This run uses the ASAP7 PDK with modified .lib files. The gates' delay, capacitance and power values were changed, so the results differ from those of the original ASAP7. The other PDK files (.lef, .gds, wire RC) are unchanged.

<file path="src/rtl/reg_file.sv">
// Architectural register file with per-register rename tags.
// Commits from the ROB write values in program order. Renames from the decoder
// mark a register as waiting on a ROB entry. Operand queries are combinational
// and forward a same-cycle commit that retires the pending producer.
module reg_file #(
    parameter int unsigned REG_ID_BIT    = 5,
    parameter int unsigned ROB_WIDTH_BIT = 4
) (
    input  logic                     clk_in,
    input  logic                     rst_in,
    input  logic                     rdy_in,
    input  logic                     commit_en,
    input  logic [REG_ID_BIT-1:0]    commit_reg,
    input  logic [ROB_WIDTH_BIT-1:0] commit_rob_id,
    input  logic [31:0]              commit_value,
    input  logic                     rename_en,
    input  logic [REG_ID_BIT-1:0]    rename_reg,
    input  logic [ROB_WIDTH_BIT-1:0] rename_rob_id,
    input  logic                     clear_all,
    input  logic [REG_ID_BIT-1:0]    rs1_id,
    input  logic [REG_ID_BIT-1:0]    rs2_id,
    output logic [31:0]              rs1_value,
    output logic                     rs1_busy,
    output logic [ROB_WIDTH_BIT-1:0] rs1_reorder,
    output logic [31:0]              rs2_value,
    output logic                     rs2_busy,
    output logic [ROB_WIDTH_BIT-1:0] rs2_reorder
);

    localparam int unsigned NUM_REGS = 1 << REG_ID_BIT;
    localparam int unsigned DATA_W   = 32;

    logic [DATA_W-1:0]        val_q [NUM_REGS];
    logic [DATA_W-1:0]        val_d [NUM_REGS];
    logic [ROB_WIDTH_BIT-1:0] tag_q [NUM_REGS];
    logic [ROB_WIDTH_BIT-1:0] tag_d [NUM_REGS];
    logic [NUM_REGS-1:0]      busy_q;
    logic [NUM_REGS-1:0]      busy_d;

    logic commit_hit;
    logic rename_hit;

    // A commit only retires the pending producer if the tag still names it.
    assign commit_hit = commit_en && (commit_reg != '0) && busy_q[commit_reg]
                        && (tag_q[commit_reg] == commit_rob_id);
    assign rename_hit = rename_en && (rename_reg != '0);

    // Next-state: commit writes value, then flush or rename overrides busy/tag.
    always_comb begin
        val_d  = val_q;
        tag_d  = tag_q;
        busy_d = busy_q;
        if (rdy_in) begin
            if (commit_en && (commit_reg != '0)) begin
                val_d[commit_reg] = commit_value;
                if (commit_hit) begin
                    busy_d[commit_reg] = 1'b0;
                end
            end
            if (clear_all) begin
                busy_d = '0;
            end else if (rename_hit) begin
                busy_d[rename_reg] = 1'b1;
                tag_d[rename_reg]  = rename_rob_id;
            end
        end
    end

    // State registers with synchronous reset; x0 is never written.
    always_ff @(posedge clk_in) begin
        if (rst_in) begin
            busy_q <= '0;
            for (int i = 0; i < int'(NUM_REGS); i++) begin
                val_q[i] <= '0;
                tag_q[i] <= '0;
            end
        end else begin
            busy_q <= busy_d;
            for (int i = 0; i < int'(NUM_REGS); i++) begin
                val_q[i] <= val_d[i];
                tag_q[i] <= tag_d[i];
            end
        end
    end

    // Operand 1 lookup with same-cycle commit forwarding.
    always_comb begin
        rs1_value   = '0;
        rs1_busy    = 1'b0;
        rs1_reorder = '0;
        if (rs1_id != '0) begin
            rs1_reorder = tag_q[rs1_id];
            if (commit_hit && (commit_reg == rs1_id)) begin
                rs1_value = commit_value;
                rs1_busy  = 1'b0;
            end else begin
                rs1_value = val_q[rs1_id];
                rs1_busy  = busy_q[rs1_id];
            end
        end
    end

    // Operand 2 lookup with same-cycle commit forwarding.
    always_comb begin
        rs2_value   = '0;
        rs2_busy    = 1'b0;
        rs2_reorder = '0;
        if (rs2_id != '0) begin
            rs2_reorder = tag_q[rs2_id];
            if (commit_hit && (commit_reg == rs2_id)) begin
                rs2_value = commit_value;
                rs2_busy  = 1'b0;
            end else begin
                rs2_value = val_q[rs2_id];
                rs2_busy  = busy_q[rs2_id];
            end
        end
    end

endmodule

</file>
<file path="config.mk">
export PLATFORM = asap7
export DESIGN_NAME = reg_file
export DESIGN_NICKNAME = d
export VERILOG_FILES = /design/src/rtl/reg_file.sv
export SDC_FILE = /design/constraint.sdc
export NUM_CORES = 2
export LEC_CHECK = 0
export BUFFER_PORTS_ARGS = -buffer_cell BUFx4_ASAP7_75t_R
export CAP_MARGIN = 20
export CORE_MARGIN = 1.5
export CORE_UTILIZATION = 57
export CORNER = WC
export DETAILED_ROUTE_END_ITERATION = 7
export PLACE_DENSITY = 0.82
export SYNTH_ARGS = -nofsm -noshare
export SYNTH_HDL_FRONTEND = slang
export SYNTH_SLANG_ARGS = --single-unit
export WC_NLDM_LIB_FILES = /design/modified/asap7sc7p5t_AO_RVT_SS_nldm_211120.lib /design/modified/asap7sc7p5t_INVBUF_RVT_SS_nldm_220122.lib /design/modified/asap7sc7p5t_OA_RVT_SS_nldm_211120.lib /design/modified/asap7sc7p5t_SIMPLE_RVT_SS_nldm_211120.lib /design/modified/asap7sc7p5t_SEQ_RVT_SS_nldm_220123.lib
</file>
<file path="constraint.sdc">
# times in ps, capacitances in fF
create_clock -name clk_in -period 1970 [get_ports clk_in]
set_input_delay 591 -clock clk_in [delete_from_list [all_inputs] [get_ports clk_in]]
set_output_delay 591 -clock clk_in [all_outputs]
set_load 0.5 [all_outputs]
</file>
<file path="asap7_excerpts/config.mk">
# From asap7/config.mk (excerpt)
# A value set with ?= is a default, which the design's own settings replace.
export DONT_USE_CELLS          = *x1p*_ASAP7* *xp*_ASAP7*
export DONT_USE_CELLS          += SDF* ICG*
export IO_PLACER_H             ?= M4
export IO_PLACER_V             ?= M5
export MIN_ROUTING_LAYER       ?= M2
export MIN_CLK_ROUTING_LAYER   ?= M4
export MAX_ROUTING_LAYER       ?= M7
</file>
<file path="asap7_excerpts/tech.lef">
# From asap7/lef/asap7_tech_1x_201209.lef (excerpt)
LAYER M1
  TYPE ROUTING ;
  DIRECTION VERTICAL ;
  PITCH 0.036 ;
  WIDTH 0.018 ;
END M1
LAYER M2
  TYPE ROUTING ;
  DIRECTION HORIZONTAL ;
  WIDTH 0.018 ;
  PITCH 0.045 0.036 ;
END M2
LAYER M3
  TYPE ROUTING ;
  DIRECTION VERTICAL ;
  PITCH 0.036 ;
  WIDTH 0.018 ;
END M3
LAYER M4
  TYPE ROUTING ;
  DIRECTION HORIZONTAL ;
  PITCH 0.048 ;
  WIDTH 0.024 ;
END M4
LAYER M5
  TYPE ROUTING ;
  DIRECTION VERTICAL ;
  PITCH 0.048 ;
  WIDTH 0.024 ;
END M5
LAYER M6
  TYPE ROUTING ;
  DIRECTION HORIZONTAL ;
  PITCH 0.064 ;
  WIDTH 0.032 ;
END M6
LAYER M7
  TYPE ROUTING ;
  DIRECTION VERTICAL ;
  PITCH 0.064 ;
  WIDTH 0.032 ;
  TYPE ROUTING ;
  DIRECTION VERTICAL ;
END M7
# From asap7/lef/asap7sc7p5t_28_R_1x_220121a.lef (excerpt)
SITE asap7sc7p5t
  CLASS CORE ;
  SIZE 0.054 BY 0.270 ;
END asap7sc7p5t
</file>
<file path="asap7_excerpts/setRC.tcl">
# From asap7/setRC.tcl (excerpt)
# Resistance in kohm and capacitance in fF, per um of wire. Final timing uses extracted values instead.
set_layer_rc -layer M2 -resistance 4.62311E-02 -capacitance 1.84542E-01
set_layer_rc -layer M3 -resistance 3.63251E-02 -capacitance 1.53955E-01
set_layer_rc -layer M4 -resistance 2.03083E-02 -capacitance 1.89434E-01
set_layer_rc -layer M5 -resistance 1.93005E-02 -capacitance 1.71593E-01
set_layer_rc -layer M6 -resistance 1.18619E-02 -capacitance 1.76146E-01
set_layer_rc -layer M7 -resistance 1.25311E-02 -capacitance 1.47030E-01
set_wire_rc -signal -resistance 3.23151E-02 -capacitance 1.73323E-01
set_wire_rc -clock -resistance 5.13971E-02 -capacitance 1.44549E-01
</file>
<file path="asap7_excerpts/modified/cells.lib">
/* Modified .lib (not the original ASAP7 values) */
/* Excerpt of the modified library that the flow read. Cells: for some kinds of gate, the type with
   the most instances after synthesis. It also covers part of the worst setup path after synthesis.
   Some of that path's arcs have their delay table, with only the index points near the path's slews
   and loads. Of an arc's conditions, only those that set its delay on the path are kept. The other
   tables are samples, cut to their first index points. All files have the units and conditions of
   the first. Everything else is left out. */
/* /design/modified/asap7sc7p5t_AO_RVT_SS_nldm_211120.lib (modified) */
library (asap7sc7p5t_AO_RVT_SS_nldm_211120) {
  delay_model : table_lookup;
  capacitive_load_unit (1,ff);
  leakage_power_unit : "1pW";
  time_unit : "1ps";
  voltage_unit : "1V";
  input_threshold_pct_fall : 50;
  input_threshold_pct_rise : 50;
  nom_voltage : 0.63;
  output_threshold_pct_fall : 50;
  output_threshold_pct_rise : 50;
  slew_lower_threshold_pct_fall : 10;
  slew_lower_threshold_pct_rise : 10;
  slew_upper_threshold_pct_fall : 90;
  slew_upper_threshold_pct_rise : 90;
  lu_table_template (delay_template_7x7_x1) {
    variable_1 : input_net_transition;
    variable_2 : total_output_net_capacitance;
  }
  cell (AO21x1_ASAP7_75t_R) {
    area : 0.08748;
    leakage_power () {
      value : 1595.57;
    }
    pin (Y) {
      direction : output;
      function : "(A1 * A2) + (B)";
      timing () {
        related_pin : "B";
        timing_sense : positive_unate;
        timing_type : combinational;
        when : "(!A1 * A2)";
        cell_fall (delay_template_7x7_x1) {
          index_1 ("10, 20, 40");
          index_2 ("0.72, 1.44, 2.88");
          values ( \
            "40.0445, 45.7291, 55.4875", \
            "42.9279, 48.6266, 58.3851", \
            "48.7171, 54.4188, 64.2085" \
          );
        }
      }
    }
    pin (A1) {
      direction : input;
      capacitance : 0.41675;
    }
    pin (A2) {
      direction : input;
      capacitance : 0.427884;
    }
    pin (B) {
      direction : input;
      capacitance : 0.428604;
    }
  }
}
/* /design/modified/asap7sc7p5t_INVBUF_RVT_SS_nldm_220122.lib (modified) */
library (asap7sc7p5t_INVBUF_RVT_SS_nldm_211120) {
  lu_table_template (delay_template_7x7_x1) {
    variable_1 : input_net_transition;
    variable_2 : total_output_net_capacitance;
  }
  cell (BUFx2_ASAP7_75t_R) {
    area : 0.0729;
    leakage_power () {
      value : 1565.3;
    }
    pin (Y) {
      direction : output;
      function : "A";
    }
    pin (A) {
      direction : input;
      capacitance : 0.572345;
    }
  }
  cell (BUFx3_ASAP7_75t_R) {
    area : 0.08748;
    pin (Y) {
      direction : output;
      function : "A";
      timing () {
        related_pin : "A";
        timing_sense : positive_unate;
        timing_type : combinational;
        cell_fall (delay_template_7x7_x1) {
          index_1 ("10, 20");
          index_2 ("1.44, 2.88, 5.76");
          values ( \
            "34.0973, 38.4659, 45.7419", \
            "38.8115, 43.1844, 50.4782" \
          );
        }
      }
    }
    pin (A) {
      direction : input;
      capacitance : 0.664109;
    }
  }
  cell (INVx1_ASAP7_75t_R) {
    area : 0.04374;
    leakage_power () {
      value : 459.653;
    }
    pin (Y) {
      direction : output;
      function : "!A";
      timing () {
        related_pin : "A";
        timing_sense : negative_unate;
        timing_type : combinational;
        cell_rise (delay_template_7x7_x1) {
          index_1 ("5, 10");
          index_2 ("0.72, 1.44");
          values ( \
            "13.7117, 20.1802", \
            "16.1536, 22.6666" \
          );
        }
      }
    }
    pin (A) {
      direction : input;
      capacitance : 0.54404;
    }
  }
}
/* /design/modified/asap7sc7p5t_OA_RVT_SS_nldm_211120.lib (modified) */
library (asap7sc7p5t_OA_RVT_SS_nldm_211120) {
  lu_table_template (delay_template_7x7_x1) {
    variable_1 : input_net_transition;
    variable_2 : total_output_net_capacitance;
  }
  power_lut_template (power_template_7x7_x1) {
    variable_1 : input_transition_time;
    variable_2 : total_output_net_capacitance;
  }
  cell (OA211x2_ASAP7_75t_R) {
    area : 0.11664;
    leakage_power () {
      value : 1975.35;
    }
    pin (Y) {
      direction : output;
      function : "(A1 * B * C) + (A2 * B * C)";
      internal_power () {
        related_pin : "C";
        when : "(!A1 * A2 * B)";
        rise_power (power_template_7x7_x1) {
          index_1 ("5, 10");
          index_2 ("1.44, 2.88");
          values ( \
            "0.118247, 0.121346", \
            "0.117691, 0.120799" \
          );
        }
      }
    }
    pin (A1) {
      direction : input;
      capacitance : 0.529446;
    }
    pin (A2) {
      direction : input;
      capacitance : 0.563242;
    }
    pin (B) {
      direction : input;
      capacitance : 0.426982;
    }
    pin (C) {
      direction : input;
      capacitance : 0.438933;
    }
  }
  cell (OA21x2_ASAP7_75t_R) {
    area : 0.10206;
    pin (Y) {
      direction : output;
      function : "(A1 * B) + (A2 * B)";
      timing () {
        related_pin : "A2";
        timing_sense : positive_unate;
        timing_type : combinational;
        cell_fall (delay_template_7x7_x1) {
          index_1 ("10, 20, 40");
          index_2 ("1.44, 2.88");
          values ( \
            "48.0147, 54.7913", \
            "51.5164, 58.2994", \
            "59.455, 66.2039" \
          );
        }
      }
    }
    pin (A1) {
      direction : input;
      capacitance : 0.600216;
    }
    pin (A2) {
      direction : input;
      capacitance : 0.635221;
    }
    pin (B) {
      direction : input;
      capacitance : 0.621981;
    }
  }
}
/* /design/modified/asap7sc7p5t_SIMPLE_RVT_SS_nldm_211120.lib (modified) */
library (asap7sc7p5t_SIMPLE_RVT_SS_nldm_211120) {
  lu_table_template (delay_template_7x7_x1) {
    variable_1 : input_net_transition;
    variable_2 : total_output_net_capacitance;
  }
  power_lut_template (power_template_7x7_x1) {
    variable_1 : input_transition_time;
    variable_2 : total_output_net_capacitance;
  }
  cell (AND2x4_ASAP7_75t_R) {
    area : 0.1458;
    pin (Y) {
      direction : output;
      function : "(A * B)";
      timing () {
        related_pin : "B";
        timing_sense : positive_unate;
        timing_type : combinational;
        cell_fall (delay_template_7x7_x1) {
          index_1 ("40, 80");
          index_2 ("2.88, 5.76");
          values ( \
            "60.0329, 66.8716", \
            "76.5049, 83.9592" \
          );
        }
      }
    }
    pin (A) {
      direction : input;
      capacitance : 1.06715;
    }
    pin (B) {
      direction : input;
      capacitance : 1.02466;
    }
  }
  cell (AND3x1_ASAP7_75t_R) {
    area : 0.08748;
    leakage_power () {
      value : 1296.71;
    }
    pin (Y) {
      direction : output;
      function : "(A * B * C)";
    }
    pin (A) {
      direction : input;
      capacitance : 0.614508;
    }
    pin (B) {
      direction : input;
      capacitance : 0.572469;
    }
    pin (C) {
      direction : input;
      capacitance : 0.571584;
    }
  }
  cell (NAND2x1_ASAP7_75t_R) {
    area : 0.08748;
    leakage_power () {
      value : 877.114;
    }
    pin (Y) {
      direction : output;
      function : "(!A) + (!B)";
      timing () {
        related_pin : "B";
        timing_sense : negative_unate;
        timing_type : combinational;
        cell_fall (delay_template_7x7_x1) {
          index_1 ("10, 20, 40, 80");
          index_2 ("0.72, 1.44");
          values ( \
            "16.4717, 21.4302", \
            "21.0245, 26.6746", \
            "27.1382, 34.897", \
            "34.7389, 45.3821" \
          );
        }
      }
      internal_power () {
        related_pin : "B";
        rise_power (power_template_7x7_x1) {
          index_1 ("5, 10");
          index_2 ("0.72, 1.44");
          values ( \
            "0.117674, 0.121355", \
            "0.112841, 0.11745" \
          );
        }
      }
    }
    pin (A) {
      direction : input;
      capacitance : 1.12838;
    }
    pin (B) {
      direction : input;
      capacitance : 1.12782;
    }
  }
  cell (NOR2x1_ASAP7_75t_R) {
    area : 0.08748;
    leakage_power () {
      value : 784.467;
    }
    pin (Y) {
      direction : output;
      function : "(!A * !B)";
      timing () {
        related_pin : "A";
        timing_sense : negative_unate;
        timing_type : combinational;
        cell_rise (delay_template_7x7_x1) {
          index_1 ("5, 10");
          index_2 ("0.72, 1.44, 2.88");
          values ( \
            "16.7336, 22.3138, 33.3522", \
            "18.6922, 24.3137, 35.3975" \
          );
        }
      }
    }
    pin (A) {
      direction : input;
      capacitance : 1.04363;
    }
    pin (B) {
      direction : input;
      capacitance : 1.06078;
    }
  }
  cell (OR3x1_ASAP7_75t_R) {
    area : 0.08748;
    leakage_power () {
      value : 781.131;
    }
    pin (Y) {
      direction : output;
      function : "(A) + (B) + (C)";
      timing () {
        related_pin : "B";
        timing_sense : positive_unate;
        timing_type : combinational;
        cell_fall (delay_template_7x7_x1) {
          index_1 ("20, 40, 80, 160");
          index_2 ("1.44, 2.88");
          values ( \
            "82.3344, 96.8702", \
            "89.3653, 103.839", \
            "101.796, 116.788", \
            "119.647, 135.149" \
          );
        }
      }
    }
    pin (A) {
      direction : input;
      capacitance : 0.653523;
    }
    pin (B) {
      direction : input;
      capacitance : 0.607975;
    }
    pin (C) {
      direction : input;
      capacitance : 0.608595;
    }
  }
  cell (XOR2x2_ASAP7_75t_R) {
    area : 0.16038;
    leakage_power () {
      value : 3061.12;
    }
    pin (Y) {
      direction : output;
      function : "(A * !B) + (!A * B)";
      timing () {
        related_pin : "A";
        timing_sense : positive_unate;
        timing_type : combinational;
        when : "!B";
        cell_rise (delay_template_7x7_x1) {
          index_1 ("5, 10");
          index_2 ("1.44, 2.88, 5.76");
          values ( \
            "57.342, 67.9407, 86.2024", \
            "59.8704, 70.4465, 88.6952" \
          );
        }
      }
    }
    pin (A) {
      direction : input;
      capacitance : 0.991288;
    }
    pin (B) {
      direction : input;
      capacitance : 1.05435;
    }
  }
}
/* /design/modified/asap7sc7p5t_SEQ_RVT_SS_nldm_220123.lib (modified) */
library (asap7sc7p5t_SEQ_RVT_SS_nldm_220123) {
  lu_table_template (delay_template_7x7) {
    variable_1 : input_net_transition;
    variable_2 : total_output_net_capacitance;
  }
  power_lut_template (passive_power_template_7x1) {
    variable_1 : input_transition_time;
  }
  cell (DFFHQNx1_ASAP7_75t_R) {
    area : 0.2916;
    leakage_power () {
      value : 2738.97;
    }
    pin (QN) {
      direction : output;
      function : "IQN";
      timing () {
        related_pin : "CLK";
        timing_sense : non_unate;
        timing_type : rising_edge;
        cell_rise (delay_template_7x7) {
          index_1 ("5, 10");
          index_2 ("0.72, 1.44, 2.88");
          values ( \
            "141.921, 157.661, 183.436", \
            "145.643, 161.373, 187.16" \
          );
        }
      }
    }
    pin (CLK) {
      direction : input;
      capacitance : 0.424306;
      internal_power () {
        when : "(!D * !QN)";
        fall_power (passive_power_template_7x1) {
          index_1 ("5, 10, 20");
          values ( \
            "0.370068, 0.368343, 0.364984" \
          );
        }
      }
    }
    pin (D) {
      direction : input;
      capacitance : 0.49849;
    }
    ff (IQN,IQNN) {
      clocked_on : "CLK";
      next_state : "!D";
    }
  }
}
</file>
Results with the modified .lib:
# Yosys cells after proc, flatten, opt, wreduce, memory -nomap -nowiden
# Index checks and enable logic that the tools add are counted.
[classes]
n_eq_ne = 3
mux = 46
div = 0
add_sub_neg = 0
magnitude_cmp = 12
shift = 0
mul = 0
n_reduce_logical = 16
bitwise_logic = 8
[ops]
columns = ["operator", "count"]
rows = [
  ["$bwmux W1024", 1],
  ["$mux W32", 14],
  ["$bmux W32 S5", 2],
  ["$demux W32 S5", 1],
  ["$bwmux W128", 1],
  ["$bmux W4 S5", 3],
  ["$mux W4", 9],
  ["$and A32 B32 Y32", 1],
  ["$not A32 Y32", 1],
  ["$or A32 B32 Y32", 1],
  ["$ge A6 B6 Y1 const B", 4],
  ["$lt A5 B6 Y1 const B", 4],
  ["$not A5 Y6", 4],
  ["$demux W4 S5", 1],
  ["$reduce_bool A5 Y1", 4],
  ["$bmux W1 S5", 3],
  ["$lt A6 B1 Y1 const B", 2],
  ["$demux W1 S5", 2],
  ["$eq A5 B5 Y1", 2],
  ["$ge A5 B1 Y1 const B", 2],
  ["$logic_and A1 B1 Y1", 10],
  ["$mux W1", 9],
  ["$eq A4 B4 Y1", 1],
  ["$reduce_and A3 Y1", 1],
  ["2 further kinds", 2],
]
[totals]
out_inout_bits = 74
memories = 0
ram_bits = 0
latchBits = 0
ff_bits = 1184
inputBits = 66
word_cells = 150
romBits = 0

# Logic depth before layout (Yosys ltp)
[logic_depth]
ltp_word = 12
depth_mapped = 14
ltp_nobuf = 9

# Worst setup path after synthesis
# Ideal clock, no wire load.
[synth_timing]
path_type = "input port to output port"
from = "input port commit_reg[0]"
to = "output port rs2_value[26]"
n_path_buf = 4
t_arrival_ps = 1495.2
path_slack_ps = -116.2
stages = 13
required_ps = 1379.0
cell_sequence = "BUFx6f -> BUFx12f -> NAND2x1 -> OA211x2 -> OA21x2 -> OR5x1 -> OR3x1 -> AND2x4 -> OR5x2 -> BUFx6f -> OA211x2 -> AO21x1 -> BUFx3"
[synth_via]
elab_chain_len = 9
[synth_lines]
columns = ["element", "line_no", "source"]
rows = [
  ["from (decl)", "13", "input logic [REG_ID_BIT-1:0] commit_reg,"],
  ["$not A5 Y6 (not written as such)", "45", "&& (tag_q[commit_reg] == commit_rob_id);"],
  ["$bmux W4 S5", "45", ""],
  ["$mux W4 (not written as such) (2 in a row)", "45", ""],
  ["$eq A4 B4 Y1", "45", ""],
  ["$logic_and A1 B1 Y1", "45", ""],
  ["$logic_and A1 B1 Y1 *", "110", "if (commit_hit && (commit_reg == rs2_id)) begin"],
  ["$mux W32 *", "110", ""],
  ["$mux W32 *", "108", "if (rs2_id != '0) begin"],
  ["to (decl)", "25", "output logic [31:0] rs2_value,"],
]
# Every way passes the cells marked *; elsewhere a longest branch is shown, timed or not. The select of a mux whose other input is x is not followed.

# Final worst setup path
[layout_timing]
from = "input port commit_reg[1]"
to = "output port rs2_value[10]"
# Same word-level chain as after synthesis.

# Use of the excerpt's cells after synthesis
[synth_cell_usage]
columns = ["lib_cell", "count", "area_um2"]
rows = [
  ["OA211x2", 2263, 263.956],
  ["NAND2x1", 1649, 144.255],
  ["DFFHQNx1", 1148, 334.757],
  ["BUFx2", 1095, 79.826],
  ["AO21x1", 998, 87.305],
  ["INVx1", 737, 32.236],
  ["OR3x1", 569, 49.776],
  ["AND3x1", 183, 16.009],
  ["OA21x2", 109, 11.125],
  ["BUFx3", 39, 3.412],
  ["NOR2x1", 39, 3.412],
  ["XOR2x2", 7, 1.123],
  ["AND2x4", 1, 0.146],
  ["types not in the excerpt (23)", 277, 32.922],
  ["all cells", 9114, 1060.258],
]

# Worst setup path after synthesis, arc by arc
# Ideal clock, no wire load.
[synth_launch]
path_type = "input port to output port"
input_arrival_ps = 591.0
[synth_path_arcs]
columns = ["lib_cell", "arc", "edge_in_out", "in_slew_ps", "load_fF", "cell_delay_ps", "t_out_ps"]
rows = [
  ["BUFx6f", "A -> Y", "rise -> rise", 0.0, 8.78, 33.4, 624.4],
  ["BUFx12f", "A -> Y", "rise -> rise", 34.7, 8.63, 42.8, 667.2],
  ["NAND2x1", "B -> Y", "rise -> fall", 23.3, 0.42, 19.5, 686.8],
  ["OA211x2", "B -> Y", "fall -> fall", 43.4, 0.63, 79.9, 766.7],
  ["OA21x2", "A2 -> Y", "fall -> fall", 26.4, 0.52, 49.7, 816.4],
  ["OR5x1", "D -> Y", "fall -> fall", 17.1, 1.80, 131.9, 948.3],
  ["OR3x1", "B -> Y", "fall -> fall", 61.4, 1.74, 99.1, 1047.4],
  ["AND2x4", "B -> Y", "fall -> fall", 48.0, 3.09, 63.8, 1111.3],
  ["OR5x2", "C -> Y", "fall -> fall", 24.7, 5.08, 168.6, 1279.9],
  ["BUFx6f", "A -> Y", "fall -> fall", 85.6, 4.49, 63.0, 1342.9],
  ["OA211x2", "C -> Y", "fall -> fall", 23.6, 0.43, 73.2, 1416.0],
  ["AO21x1", "B -> Y", "fall -> fall", 24.7, 0.66, 43.9, 1459.9],
  ["BUFx3", "A -> Y", "fall -> fall", 18.6, 0.50, 35.3, 1495.2],
]
[synth_path_end]
t_arrival_ps = 1495.2
required_ps = 1379.0
path_slack_ps = -116.2

Results with the modified .lib:
==> metrics.cfg <==
[status]
status=complete, but fails checks
violations=max-slew violations, negative setup slack

[cts]
clock_sinks=1148
cts_buffers=58
tritoncts=done
clock-root-buffer=BUFx16f
worst_setup_hold_path_clk_slew_ps=30
clkLatencyLatePin_ps=198
cts_buffer_depth=3
htreeDepth=2

[global_routing]
grt_pass1_vias=77500
grt_pass1_wl_um=47800
grt_max_degree=150
gr-total-overflow=0
grtUsageTotal_pct=18.2

[critical_path]
r2r_slack_ps=714
critical_path_class=input pin to output port
crit_arrival_ps=1561
cp.required_ps=1379
r2r_end=busy_q[29]$_SDFFE_PP0P_
cp.depth=13
cpPeakStageDelay_ps=157
r2r_start=tag_q[11]$_SDFFE_PP0P_
end_kind=output port
start_kind=input pin
critPathSlowestCell=OR5x2
critical_path_peak_fanout=6
crit_end=rs2_value[10]
crit_family=simple AND/OR/NAND/NOR gates
startpoint=commit_reg[1]
path_cells=BUFx12f > AND2x4 > AND3x1 > AO32x1 > OR5x1 > OR3x1 > AND2x4 > OR5x2 > BUFx12f > BUFx12f > OA211x2 > AO21x1 > BUFx4f
cp.buffers_inverters=4
r2r_cells=12
cpMostUsedCell=BUFx12f

[job]
maxCapViolations=0

[power]
combPwrFrac_pct=19.9
max-vdd-ir-drop_mv=1.11
p_seq_share_pct=42.3
p_int_uw=735
clockPowerShare_pct=37.8
p_switching_uw=327
switching_share_pct=30.4
power.density_nw_per_um2=986
total_power_mw=1.07
power.leakage_nw=12500

[synth]
ys.flop_type=DFFHQNx1
yosys.area.top_type=DFFHQNx1
syn-mean-instance-area_sq_um=0.116
synth_area_leaders=DFFHQNx1 (32%), OA211x2 (25%), NAND2x1 (14%)
synth_cells=9114
synth_cell_type_count=36
yosys_warnings=1
netlist_area_sq_um=1060
seq_area_frac_synth_pct=31.6
synth.top_cell.area_share_pct=31.6
synth-seq-cells=1148
synthesis.nets=9180
async_flop_share_pct=0

[route]
ant_nets=0
first_iter_violations=3411
firstDrtPassIters=6
wl_um=34100
wl_m2_um=8940
dr_wl_m4_um=7210
vias_per_cell=10.2
routedWlPerCell_um=3.77
route.detailed.drc=0
vias=92600
m3WireLength_um=15900

[die]
boundaryPins=140
die_h_um=46.1
core_sq_um=1850
dieArea_sq_um=2130
die_x_um=46.1
core.rowCount=159
start_util_pct=57.3

[finish]
drive_gt1_share_pct=36.5
area_growth_pct=2.76
final_nets=8666
num_antenna_cells=0
stdcell_count=9047
final_common_cell=OA211x2
final_cell_mix=OA211x2 (2263), NAND2x1 (1647), DFFHQNx1 (1148), AO21x1 (998), INVx1 (733)
final_util_pct=58.9

[timing]
setup_viol=66
slew_headroom_pct=-8.41
tightest_slew_ps=347
setup_tns_ps=-10784
max_freq_mhz=465
finalMaxSlewViolations=172
fin_crit_sh_pct=109
hold_viol_final=0
period_minus_slack_ps=2152
fin_hold_ws_ps=188
setup_slack_ps=-182
clock_skew_ps=12.6
grt_setup_unrepaired=yes

[placement]
dp_cells=8908
dp_hpwl_um=20400
place.gp.congestion=0.643
portBuffers=139

[min_path]
hold_path_class=flip-flop to flip-flop

per-stage QoR:
| stage | worst slack (ps) | area [sq um] |
|---|---|---|
| floorplan | -102 | 1060 |
| global placement | -201 | 1050 |
| detailed placement | -207 | 1050 |
| CTS | -165 | 1090 |
| global route | -184 | 1090 |
| finish | -182 | 1090 |
registers in the layout, summed over array words and instances (netlist names):
signal and cells:
val_q 992, busy_q 32, tag_q 124
kinds of logic after synthesis:
family / synth area share (%)
buf+inv: 11.0
simple gates: 21.3
compound gates: 36.0
xor+xnor: 0.136
flops: 31.6
how the worst min path moves through the flow:
| stage | start | to | slack, ps | depth (start not counted) |
|---|---|---|---|---|
| 2_1_floorplan | busy_q[4]$_SDFFE_PP0P_ | busy_q[4]$_SDFFE_PP0P_ | 165 | 1 |
| 3_3_place_gp | busy_q[4]$_SDFFE_PP0P_ | busy_q[4]$_SDFFE_PP0P_ | 172 | 1 |
| 3_5_place_dp | busy_q[4]$_SDFFE_PP0P_ | busy_q[4]$_SDFFE_PP0P_ | 178 | 1 |
| 4_1_cts | busy_q[4]$_SDFFE_PP0P_ | busy_q[4]$_SDFFE_PP0P_ | 181 | 1 |
| 5_1_grt | busy_q[4]$_SDFFE_PP0P_ | busy_q[4]$_SDFFE_PP0P_ | 189 | 1 |
| 6_report | busy_q[4]$_SDFFE_PP0P_ | busy_q[4]$_SDFFE_PP0P_ | 188 | 1 |
routing by layer:
layer | global-route usage, % | vias up | share of wire [%]
M3 | 36.3 | 11400 | 47
M4 | 7.64 | 1290 | 21
M5 | 5.49 | 112 | 5.2
M6 | 0.505 | 8 | 0.66
M1 | - | 31300 | -
M7 | 0.292 | - | 0.19
M2 | 39.2 | 48500 | 26
power groups by stage:
| stage | Combinational (mW) | Sequential (mW) | Clock (mW) |
|---|---|---|---|
| floorplan | 0.164 | 0.472 | 0 |
| global placement | 0.201 | 0.472 | 0 |
| detailed placement | 0.203 | 0.472 | 0 |
| CTS | 0.206 | 0.455 | 0.401 |
| global route | 0.217 | 0.454 | 0.416 |
| finish | 0.213 | 0.454 | 0.406 |
worst register-to-register path, delay by kind of cell (launching register included):
family | cells | stage delay (ps)
buf+inv | 3 | 211
flops | 1 | 254
compound gates | 3 | 212
simple gates | 5 | 423
xor+xnor | 1 | 121
cell usage after synthesis (all sizes together) (11+ instances only):
cell type     n
AND5         11
AND4         13
NOR2         39
BUF        1143
DFFHQN     1148
NAND2      1649
AO221        19
OAI22        35
AO32         40
OR3         569
AOI21        18
AND2         74
INV         738
OA211      2263
AND3        183
OA21        109
OR5          12
AO21        998
layout make-up:
class | instances | area (sq um)
timing repair buffer | 569 | 68.7
clock buffer | 77 | 28.6
tap | 398 | 11.6
sequential | 1148 | 335
multi-input combinational | 6085 | 609
inverter | 738 | 32.8
fill | 8960 | 760
clock inverter | 32 | 3.48
what timing repair did:
action / CTS / global route
gates resized for setup: 110 / 34
setup buffers: 10 / 6
pin swaps: 12 / 27
setup endpoints to repair: 66 / 66
gates cloned: 7 / 4
hold buffers: 0 / 0
endpoints found under the hold margin: 0 / 0
(Power assumes the default switching activity.)
